`src/rtl/div_unit_pkg.sv`:
```
// rtl/div_unit_pkg.sv - shared op encodings and helpers for the restoring divider
package div_unit_pkg;

  localparam int DIV_OP_WIDTH = 2;

  typedef enum logic [DIV_OP_WIDTH-1:0] {
    DIV_OP_DIV  = 2'b00,
    DIV_OP_DIVU = 2'b01,
    DIV_OP_REM  = 2'b10,
    DIV_OP_REMU = 2'b11
  } div_op_e;

  function automatic logic op_is_signed(input div_op_e op);
    return ~op[0];
  endfunction

  function automatic logic op_is_rem(input div_op_e op);
    return op[1];
  endfunction

endpackage

```
`src/rtl/div_unit_restore_step.sv`:
```
// rtl/div_unit_restore_step.sv - one combinational radix-2 restoring division step
module div_unit_restore_step #(
  parameter int XLEN = 32
) (
  input  logic [XLEN-1:0] i_rem,
  input  logic [XLEN-1:0] i_quo,
  input  logic [XLEN-1:0] i_divisor,
  output logic [XLEN-1:0] o_rem,
  output logic [XLEN-1:0] o_quo
);

  logic [XLEN:0] w_rem_sh;
  logic [XLEN:0] w_trial;
  logic          w_fits;

  // One extra bit so the shifted remainder and the trial sign never overflow.
  assign w_rem_sh = {i_rem, i_quo[XLEN-1]};
  assign w_trial  = w_rem_sh - {1'b0, i_divisor};
  assign w_fits   = ~w_trial[XLEN];

  assign o_rem = w_fits ? w_trial[XLEN-1:0] : w_rem_sh[XLEN-1:0];
  assign o_quo = {i_quo[XLEN-2:0], w_fits};

endmodule

```
`src/rtl/div_unit.sv`:
```
// rtl/div_unit.sv - iterative RV32M DIV/DIVU/REM/REMU unit with one-cycle ready pulse
module div_unit
  import div_unit_pkg::*;
#(
  parameter int XLEN = 32
) (
  input  logic            clk,
  input  logic            resetn,
  input  logic            valid,
  input  logic [1:0]      op,
  input  logic [XLEN-1:0] dividend,
  input  logic [XLEN-1:0] divisor,
  output logic            ready,
  output logic [XLEN-1:0] result,
  output logic            busy
);

  localparam int CW = $clog2(XLEN);

  typedef enum logic [1:0] {
    ST_IDLE = 2'b00,
    ST_CALC = 2'b01,
    ST_DONE = 2'b10
  } div_state_e;

  div_state_e      r_state;
  div_state_e      w_state_nxt;
  div_op_e         r_op;
  logic            r_dvd_neg;
  logic            r_dvs_neg;
  logic [XLEN-1:0] r_divisor;
  logic [XLEN-1:0] r_rem;
  logic [XLEN-1:0] r_quo;
  logic [CW-1:0]   r_cnt;
  logic [XLEN-1:0] r_result;

  logic            w_signed;
  logic            w_dvd_neg;
  logic            w_dvs_neg;
  logic [XLEN-1:0] w_dvd_mag;
  logic [XLEN-1:0] w_dvs_mag;
  logic            w_div_zero;
  logic            w_ovf;
  logic            w_special;
  logic [XLEN-1:0] w_special_res;
  logic [XLEN-1:0] w_step_rem;
  logic [XLEN-1:0] w_step_quo;
  logic [XLEN-1:0] w_final;

  localparam logic [XLEN-1:0] MIN_NEG = {1'b1, {(XLEN-1){1'b0}}};

  assign w_signed   = op_is_signed(div_op_e'(op));
  assign w_dvd_neg  = w_signed & dividend[XLEN-1];
  assign w_dvs_neg  = w_signed & divisor[XLEN-1];
  assign w_dvd_mag  = w_dvd_neg ? (~dividend + 1'b1) : dividend;
  assign w_dvs_mag  = w_dvs_neg ? (~divisor + 1'b1) : divisor;
  assign w_div_zero = (divisor == '0);
  assign w_ovf      = w_signed & (dividend == MIN_NEG) & (divisor == '1);
  assign w_special  = w_div_zero | w_ovf;

  always_comb begin
    w_special_res = '0;
    if (w_div_zero) begin
      w_special_res = op_is_rem(div_op_e'(op)) ? dividend : '1;
    end else if (!op_is_rem(div_op_e'(op))) begin
      w_special_res = MIN_NEG;
    end
  end

  div_unit_restore_step #(.XLEN(XLEN)) u_step (
    .i_rem     (r_rem),
    .i_quo     (r_quo),
    .i_divisor (r_divisor),
    .o_rem     (w_step_rem),
    .o_quo     (w_step_quo)
  );

  always_comb begin
    w_final = w_step_quo;
    case (r_op)
      DIV_OP_DIV:  w_final = (r_dvd_neg ^ r_dvs_neg) ? (~w_step_quo + 1'b1) : w_step_quo;
      DIV_OP_DIVU: w_final = w_step_quo;
      DIV_OP_REM:  w_final = r_dvd_neg ? (~w_step_rem + 1'b1) : w_step_rem;
      DIV_OP_REMU: w_final = w_step_rem;
      default:     w_final = w_step_quo;
    endcase
  end

  always_comb begin
    w_state_nxt = r_state;
    case (r_state)
      ST_IDLE: if (valid) w_state_nxt = w_special ? ST_DONE : ST_CALC;
      ST_CALC: if (r_cnt == '0) w_state_nxt = ST_DONE;
      ST_DONE: w_state_nxt = ST_IDLE;
      default: w_state_nxt = ST_IDLE;
    endcase
  end

  always_ff @(posedge clk or negedge resetn) begin
    if (!resetn) r_state <= ST_IDLE;
    else         r_state <= w_state_nxt;
  end

  always_ff @(posedge clk or negedge resetn) begin
    if (!resetn) begin
      r_op      <= DIV_OP_DIV;
      r_dvd_neg <= 1'b0;
      r_dvs_neg <= 1'b0;
      r_divisor <= '0;
      r_rem     <= '0;
      r_quo     <= '0;
      r_cnt     <= '0;
      r_result  <= '0;
    end else begin
      case (r_state)
        ST_IDLE: begin
          if (valid) begin
            r_op      <= div_op_e'(op);
            r_dvd_neg <= w_dvd_neg;
            r_dvs_neg <= w_dvs_neg;
            r_divisor <= w_dvs_mag;
            r_rem     <= '0;
            r_quo     <= w_dvd_mag;
            r_cnt     <= CW'(XLEN-1);
            if (w_special) r_result <= w_special_res;
          end
        end
        ST_CALC: begin
          r_rem <= w_step_rem;
          r_quo <= w_step_quo;
          r_cnt <= r_cnt - CW'(1);
          if (r_cnt == '0) r_result <= w_final;
        end
        default: ;
      endcase
    end
  end

  assign ready  = (r_state == ST_DONE);
  assign busy   = (r_state != ST_IDLE);
  assign result = r_result;

endmodule

```
`config.mk`:
```
export PLATFORM = ihp-sg13g2
export DESIGN_NAME = div_unit
export DESIGN_NICKNAME = d
export VERILOG_FILES = /design/src/rtl/div_unit_pkg.sv /design/src/rtl/div_unit_restore_step.sv /design/src/rtl/div_unit.sv
export SDC_FILE = /design/constraint.sdc
export NUM_CORES = 1
export LEC_CHECK = 0
export BUFFER_PORTS_ARGS = -buffer_cell sg13g2_buf_2
export CORE_MARGIN = 35
export CORE_UTILIZATION = 36
export DETAILED_ROUTE_END_ITERATION = 6
export GPL_TIMING_DRIVEN = 1
export PLACE_DENSITY = 0.53
export SYNTH_ARGS = -nofsm -noshare
export SYNTH_HDL_FRONTEND = slang
export SYNTH_SLANG_ARGS = --single-unit
```
`constraint.sdc`:
```
create_clock -name clk -period 9.15 [get_ports clk]
set_input_delay 1.83 -clock clk [delete_from_list [all_inputs] [get_ports clk]]
set_output_delay 1.83 -clock clk [all_outputs]
set_load 0.05 [all_outputs]
```
==> Word level (Yosys, flattened, before mapping) <==
Cells that the tools add are included.
{ "classes": {"add_sub_neg": 6, "n_mul": 0, "n_div": 0, "magnitude_cmp": 0, "eq_ne": 10, "shifts": 0, "n_mux": 23, "bitwise": 12, "n_reduce_logical": 10} }
{ "ops": {"columns": ["operator", "count"], "rows": [
  ["2-to-1 mux 32 bit", 13],
  ["case mux 32 bit (2 select lines)", 3],
  ["adder 32 x 1 -> 32 bit (second input constant)", 4],
  ["inverter 32 bit", 4],
  ["case mux 32 bit (4 select lines)", 1],
  ["equality test 32 bit (second input constant)", 2],
  ["subtractor 33 x 32 -> 33 bit", 1],
  ["logical NOT 32 bit", 1],
  ["case mux 5 bit (2 select lines)", 1],
  ["equality test 2 bit (second input constant)", 3],
  ["2-to-1 mux 2 bit", 3],
  ["!= test 2 bit (second input constant)", 3],
  ["AND reduction 2 bit", 3],
  ["logical NOT 5 bit", 1],
  ["2-to-1 mux 5 bit", 1],
  ["subtractor 5 x 1 -> 5 bit (second input constant)", 1],
  ["AND 1 bit", 4],
  ["equality test 2 x 1 -> 1 bit (second input constant)", 2],
  ["logical NOT 2 bit", 2],
  ["case mux 2 bit (2 select lines)", 1],
  ["AND reduction 4 bit", 1],
  ["nonzero test 2 bit", 2],
  ["inverter 1 bit", 2],
  ["bitwise OR 1 bit", 1],
  ["XOR 1 bit", 1]
]} }
{ "totals": {"register_bits": 139, "latch_bits": 0, "ram_bits": 0, "mem_bits_ro": 0, "inputBits": 69, "out_inout_bits": 34, "wordCells": 70, "mem_count": 0} }

==> Logic depth before layout (Yosys ltp) <==
Gate-level depths: netlist of the first run.
{ "logic_depth": {"depth_word": 8, "depth_mapped": 24, "ltp_nobuf": 16} }

==> Cells and area by module <==
From an unflattened synthesis of the first run, not the netlist that was laid out.
{ "hier_totals": {"cells_unflattened": 1952, "area_unflattened_um2": 25217.3} }
{ "modules_own_cells": {"columns": ["module", "n_inst", "cells_each", "area_each_um2", "seq_area_each_um2"], "rows": [
  ["div_unit", 1, 1071, 16468.8, 6809.4],
  ["div_unit_restore_step", 1, 881, 8748.5, 0.0]
]} }

==> Worst setup path after synthesis of the first run <==
Ideal clock, no wire load.
{ "synth_timing": {"kind": "input to register", "startpoint": "input dividend[0]", "endpoint": "register r_result[31], in the netlist result[31]", "setup_time_ps": 121, "arrival_ps": 4051, "required_time_ps": 9029, "setup_slack_ps": 4978, "path_stages": 23, "path_buffers": 7, "cell_sequence": "buf_1 > or4_1 > buf_2 > nor4_2 > nand4_1 > buf_2 > or4_1 > buf_1 > or3_1 > buf_1 > nor4_1 > buf_1 > a21oi_1 > nor2_1 > nor2_1 > buf_2 > inv_1 > nor2_1 > a21oi_1 > nand3_1 > inv_1 > nand4_1 > nand3_1"} }
{ "synth_via": {"elab_chain_cells": 6} }
{ "synth_lines": {"columns": ["element", "line", "source"], "rows": [
  ["start, declared", "div_unit.sv:11", "input logic [XLEN-1:0] dividend,"],
  ["equality test 32 bit", "div_unit.sv:58", "assign w_ovf = w_signed & (dividend == MIN_NEG) & (divisor == '1);"],
  ["AND 1 bit (2 in a row)", "div_unit.sv:58", null],
  ["bitwise OR 1 bit", "div_unit.sv:59", "assign w_special = w_div_zero | w_ovf;"],
  ["!= test 2 bit (no line)", null, null],
  ["AND reduction 4 bit (no line)", null, null],
  ["end signal, assigned", "div_unit.sv:125", "if (w_special) r_result <= w_special_res;"],
  ["end signal, assigned", "div_unit.sv:132", "if (r_cnt == '0) r_result <= w_final;"],
  ["end, declared", "div_unit.sv:35", "logic [XLEN-1:0] r_result;"]
]} }
No other way between the ends.
A chain may end at the register's enable or synchronous reset.

==> Worst setup path after layout of the first run <==
{ "layout_timing": {"startpoint": "input dividend[1]", "endpoint": "register r_result[28], in the netlist result[28]"} }
Same word-level chain as after synthesis.

==> metrics.txt, run 1 <==
largest area contributor in the netlist dfrbpq_1; Mean Syn Cell Area 12.6 sq um; Layout Nets 1973; Hold Buf Count CTS 0; final setup margin 4250 ps; vias in the first global route 13000; GRT Metal4 Usage 0.0585%; GRT busiest layer Metal2; final wirelength 62800 um; top-count cell post-synth o21ai_1; clk sink count 139; VDD IR max 5.33 mV; switching part of the total 43.4%; Int Power 2.66 mW; # IOs 103; Bufs on Longest Clock Path 3; P per Cell Area 190 nW/um^2; Die Width 328 um; port bufs 102; routed vias 13000; routing usage on Metal2 18.3%; share of the synthesized area in the top cell type 28.4%; switching pwr 2.04 mW; CP startpoint kind input pin; Final Util 38.0%; # Max-Cap Violations 0; Cell Area, Synth 24000 sq um; Hold Fails Final Rpt 0; Synthesized Nets 1973; Mapped Cells 1904; Post-CTS Resized 0; Seq/Total Area, Yosys 28.4%; # rows 67; DPL Wire Length 51100 um; H-Tree Depth 5; commonest cells in the netlist 231 x o21ai_1, 202 x buf_1, 202 x nand2_1; Max Clk Rate 204 MHz; Worst EP arrival 5140 ps; pre-CTS WS 4010 ps; relative slew slack 71.4%; dominant cells by area after synthesis dfrbpq_1 28%, o21ai_1 8.7%, buf_1 6.1%; Wirelength per Cell 32.8 um; Clk network pwr share 16.3%; Yosys reg bits 139; ys flop type dfrbpq_1; Crit. End Element flip-flop; clock insertion delay at the later pin of the skew report 380 ps; gp weighted congestion 0.506; initial antenna violation count 0; Vias/cell 6.80; CTS tree built; Pre-antenna DRT Iters 4; Iteration-0 DRC Markers 791; Die Footprint 108000 sq um; Pins Over Slew Limit 0; part of the power in combinational logic 52.4%; status finished with violations; dpl cell area 23200 sq um; # DRC 0; sequential power share 31.3%; skew final 6.29 ps; number of diodes 0; Hold Crit Class flip-flop to flip-flop; Fin Setup TNS 0 ps; GRT Total Usage 7.52%; grt ovf 0; yosys warns 1; Die H 328 um; Crit Path Category input pin to flip-flop; max-fanout violation count 1; Taps Inserted 0; GR Util Metal3 12.3%; largest fanout on the critical path 8; leakage power 2620 nW; P&R area growth vs syn 3.24%; largest net degree at the start of global routing 17; final setup vio count 0; worst slew pin tran 717 ps; unrepaired setup endpoints after global routing false; first-pass GRT wire length 94500 um; setup bufs post-CTS 0; CTS root buffer buf_8; post-route cell area 24800 sq um; Critical Path RT 9390 ps; Clock Pin Slew Worst Setup and Hold Paths 30 ps; core area 65300 sq um; violated checks max-fanout violations; antenna violation net count after detailed routing 0; Netlist cell types 38; period utilization 53.6%; share of cells above drive strength 1 9.04%; Initial Util 36.8%; minimum clock period 4900 ps; Inserted Clock Buffers 49
-- logic make-up after synthesis --
group	count (synthesis)	synth area share (%)
compound gates	464	19.5
xor+xnor	163	9.86
buf+inv	367	13.1
flops	139	28.4
mux	19	1.44
simple gates	752	27.8
-- stage by stage --
step	power [mW]	hold WS [ps]	std cells
after floorplan	3.49	262	1904
after global placement	3.91	276	1853
after detailed placement	3.92	274	1853
after CTS	4.70	282	1913
after global routing	5.05	304	1913
final	4.71	280	1913
-- final cells by class --
cell class	instances	area, sq um
clock inverter	11	59.9
inverter	85	486
sequential	139	6810
fill	4319	40500
multi-input combinational	1398	14100
timing repair buffer	231	1860
clock buffer	49	1500
-- critical path, cell delays in order --
cell     delay (ps)
buf_2            80
or4_1           270
nor4_2          230
nand4_1         310
or4_1           330
or3_1           190
nor4_1          520
a21oi_1         230
nor2_1           90
nor2_1          160
buf_1           190
buf_1           160
buf_1           150
buf_1           170
a21oi_1         110
nand4_1         120
-- cells in the final DEF (no fill, tap or decap), types with 16 or more instances in the layout --
cell      Yosys  routed
o21ai_1     231     231
nand2_1     202     202
nor2_1      154     154
dfrbpq_1    139     139
buf_1       202     129
a21oi_1     116     116
buf_2        34     102
xnor2_1     101     101
inv_1        78      89
nand2b_1     63      63
nand3_1      62      62
xor2_1       62      62
nor3_1       58      58
a221oi_1     53      53
a22oi_1      34      34
buf_8        16      33
nand4_1      31      31
nor2b_1      30      30
a21o_1       29      29
nor4_1       28      28
and2_1       26      26
mux2_1       19      19
or2_1        16      16
buf_16        2      16
-- flip-flops by register name, indices dropped and copies added, names as in the netlist --
register	flops
r_dvs_neg	1
r_state	2
r_divisor	32
r_quo	32
r_rem	32
result	32
r_dvd_neg	1
r_cnt	5
r_op	2
-- power by group through the flow --
stage / logic [mW] / clock network [mW] / registers [mW]
6_report: 2.47 / 0.766 / 1.47
4_1_cts: 2.46 / 0.771 / 1.47
3_5_place_dp: 2.44 / 0 / 1.48
3_3_place_gp: 2.43 / 0 / 1.48
2_1_floorplan: 2.13 / 0 / 1.35
5_1_grt: 2.74 / 0.802 / 1.51
-- final timing paths --
kind | to | slack, ps | cells past startpoint | start
setup / recovery | result[28] | 4250 | 16 | dividend[1]
max in group asynchronous | result[29] | 6160 | 6 | resetn
setup reg to reg | result[27] | 4670 | 18 | r_quo[31]
min in group asynchronous | result[5] | 1680 | 1 | resetn
hold reg to reg | result[1] | 280 | 2 | result[1]
hold / removal | result[1] | 280 | 2 | result[1]
-- per-layer routing --
| layer | vias up | routed length (um) |
|---|---|---|
| Metal2 | 6165 | 32600 |
| Metal5 | - | 4 |
| Metal3 | 348 | 28300 |
| Metal1 | 6501 | - |
| Metal4 | 2 | 1930 |
Power figures use the tool's default switching activity.
==> run 2: changes to the inputs <==
- ABC_AREA: unset -> 1
- PLACE_DENSITY: 0.53 -> 0.56
- clock period: 9.15 -> 3.9 ns (I/O delays scaled with it)
==> run 2 against run 1 <==
Effect of this change: the flow finishes with violations (max-fanout violations, negative setup slack); synthesized cell count decreased by 18%; combinational power grew 98%; first-iteration DRC count shrank 33%; worst hold slack improved by 11 ps; non-clock buffer count is 363 higher; global-route usage barely moved; critical path depth is 42 higher; clock skew is 4.2 ps higher.
==> metrics.txt, run 2 <==
DPL Wire Length 41100 um; grt ovf 0; Fill cells 3186; CTS root buffer buf_8; Clk network pwr share 18.2%; Clock Pin Slew Worst Setup and Hold Paths 30 ps; Worst Hold Depth 2; R2R setup slack -910 ps; unrepaired setup endpoints after global routing true; Multi-input gate area 11000 sq um; skew final 10.4 ps; Crit Path Category flip-flop to flip-flop; dominant cells by area after synthesis dfrbpq_1 36%, o21ai_1 9.9%, a21oi_1 8.6%; post-synthesis mux area share 0%; Crit-path slowest cell dfrbpq_2; largest net degree at the start of global routing 17; Mapped Cells 1554; Hold Fails Final Rpt 0; largest fanout on the critical path 3; Layout Nets 2191; core area 52100 sq um; simple-gate share of the synthesized area 25.9%; initial antenna violation count 0; P per Cell Area 387 nW/um^2; Storage cell area 6810 sq um; top-count cell post-synth o21ai_1; switching part of the total 39.2%; first-pass GRT wire length 79400 um; post-synthesis xor/xnor area fraction 7.31%; Worst Hold Launch result[26]; Critical Path RT 4150 ps; Pre-antenna DRT Iters 5; status finished with violations; final setup margin -907 ps; main combinational cell family by area after synthesis simple AND/OR/NAND/NOR gates; Seq/Total Area, Yosys 35.7%; vias in the first global route 11900; Taps Inserted 0; pre-CTS WS -741 ps; Die H 300 um; Wirelength per Cell 25.3 um; Netlist cell types 29; yosys warns 1; port bufs 102; routed vias 12300; # IOs 103; share of the synthesized area in the top cell type 35.7%; most common cell after layout, fill and taps aside buf_1; worst slew pin tran 405 ps; Iteration-0 DRC Markers 529; violated checks max-fanout violations, negative setup slack; Vias/cell 5.75; most frequent cells in the layout 450 x buf_1, 208 x o21ai_1, 198 x inv_1; share of cells above drive strength 1 16.0%; max-fanout violation count 1; Compound-Gate Fraction of Synth Area 22.2%; Die Width 300 um; commonest cells in the netlist 208 x o21ai_1, 200 x inv_1, 181 x a21oi_1, 181 x nor2_1, 177 x nand2_1; ys flop type dfrbpq_1; antenna violation net count after detailed routing 0; Hold Crit Class flip-flop to flip-flop; # Max-Cap Violations 0; largest area contributor in the netlist dfrbpq_1; Cell Area, Synth 19100 sq um; launching point of the worst reg2reg path r_divisor[1]; number of diodes 0; Pins Over Slew Limit 0; Initial Util 36.6%; gp weighted congestion 0.526; sequential power share 32.2%; leakage power 1800 nW; # rows 60; Worst EP arrival 5060 ps; Bufs on Longest Clock Path 3; Max Clk Rate 208 MHz; Synthesized Nets 1623; Worst R2R Path Depth 58; Max stage delay on crit path 190 ps; Crit. End Element flip-flop; P&R area growth vs syn 33.6%; Reg-to-Reg End result[28]; Worst path most repeated cell buf_1; Inserted Clock Buffers 49; VDD IR max 8.17 mV; Int Power 5.99 mW; H-Tree Depth 5; period utilization 123%; Yosys reg bits 139; # DRC 0; Fin Setup TNS -14130 ps; Hold Path Sink result[26]; clock insertion delay at the later pin of the skew report 380 ps; GRT Total Usage 7.48%; relative slew slack 83.8%; CTS tree built; final wirelength 53800 um; Mean Syn Cell Area 12.3 sq um; clk sink count 139; minimum clock period 4810 ps; switching pwr 3.87 mW; Die Footprint 90100 sq um; part of the power in combinational logic 49.7%; final setup vio count 27; CP startpoint kind flip-flop
==> run 2: metrics by stage <==
step / power, mW / utilization, % / hold slack, ps / std cells / instance area (sq um)
global placement: 7.53 / 42.7 / 279 / 1938 / 22300
finish: 9.85 / 48.9 / 291 / 2131 / 25500
detailed placement: 7.58 / 42.7 / 284 / 1939 / 22300
global route: 10.5 / 48.9 / 303 / 2131 / 25500
floorplan: 5.95 / - / 268 / 1554 / 19200
CTS: 9.69 / 47.2 / 293 / 2087 / 24600
==> run 2: worst max path at each step <==
stage,from,to,cells past startpoint
after floorplan,r_divisor[0],result[30],57
after global placement,dividend[2],result[24],37
after detailed placement,dividend[2],result[24],37
after CTS,r_divisor[0],result[31],55
after global routing,r_divisor[1],result[29],57
final,r_divisor[1],result[28],58
==> run 2: kinds of logic after synthesis <==
kind of cell | after synthesis
xor gates and xnor gates | 96
AOI/OAI and AO/OA | 448
buffers and inverters | 280
DFF | 139
and+or+nand+nor | 591
==> run 2: routing by layer <==
metal   track usage, %  wire length [um]  vias up
Metal1               -                 -     6367
Metal2            17.5             27100     5529
Metal3            12.6             24300      356
Metal4           0.339              2490        5
Metal5               0                24        -
==> run 2: power by group through the flow <==
stage / clock (mW) / combinational [mW] / sequential [mW]
after floorplan: 0 / 2.62 / 3.33
after global placement: 0 / 4.35 / 3.17
after detailed placement: 0 / 4.40 / 3.18
after CTS: 1.80 / 4.72 / 3.17
after global routing: 1.88 / 5.44 / 3.23
final: 1.79 / 4.90 / 3.17
==> run 2: area by class of cell <==
type,instances,share of cell area (%)
Clock inverter,11,0.235
Inverter,203,4.56
Clock buffer,49,5.90
Timing Repair Buffer,594,19.4
Sequential cell,139,26.7
Multi-Input combinational cell,1135,43.1
==> run 2: critical path: cells and delay by family (launching register included) <==
family | cells | cell delay [ps]
buffers and inverters | 27 | 2010
and+or+nand+nor | 25 | 1890
AOI/OAI and AO/OA | 5 | 510
DFF | 1 | 190
xor gates and xnor gates | 1 | 100
==> run 2: repair_timing <==
action                                  in CTS  in global routing
endpoints found under the setup margin      33                 38
cloned                                       0                  0
pin swaps                                   17                 62
setup buffers                               92                 91
gates resized for setup                     21                101
hold buffers                                 0                  0
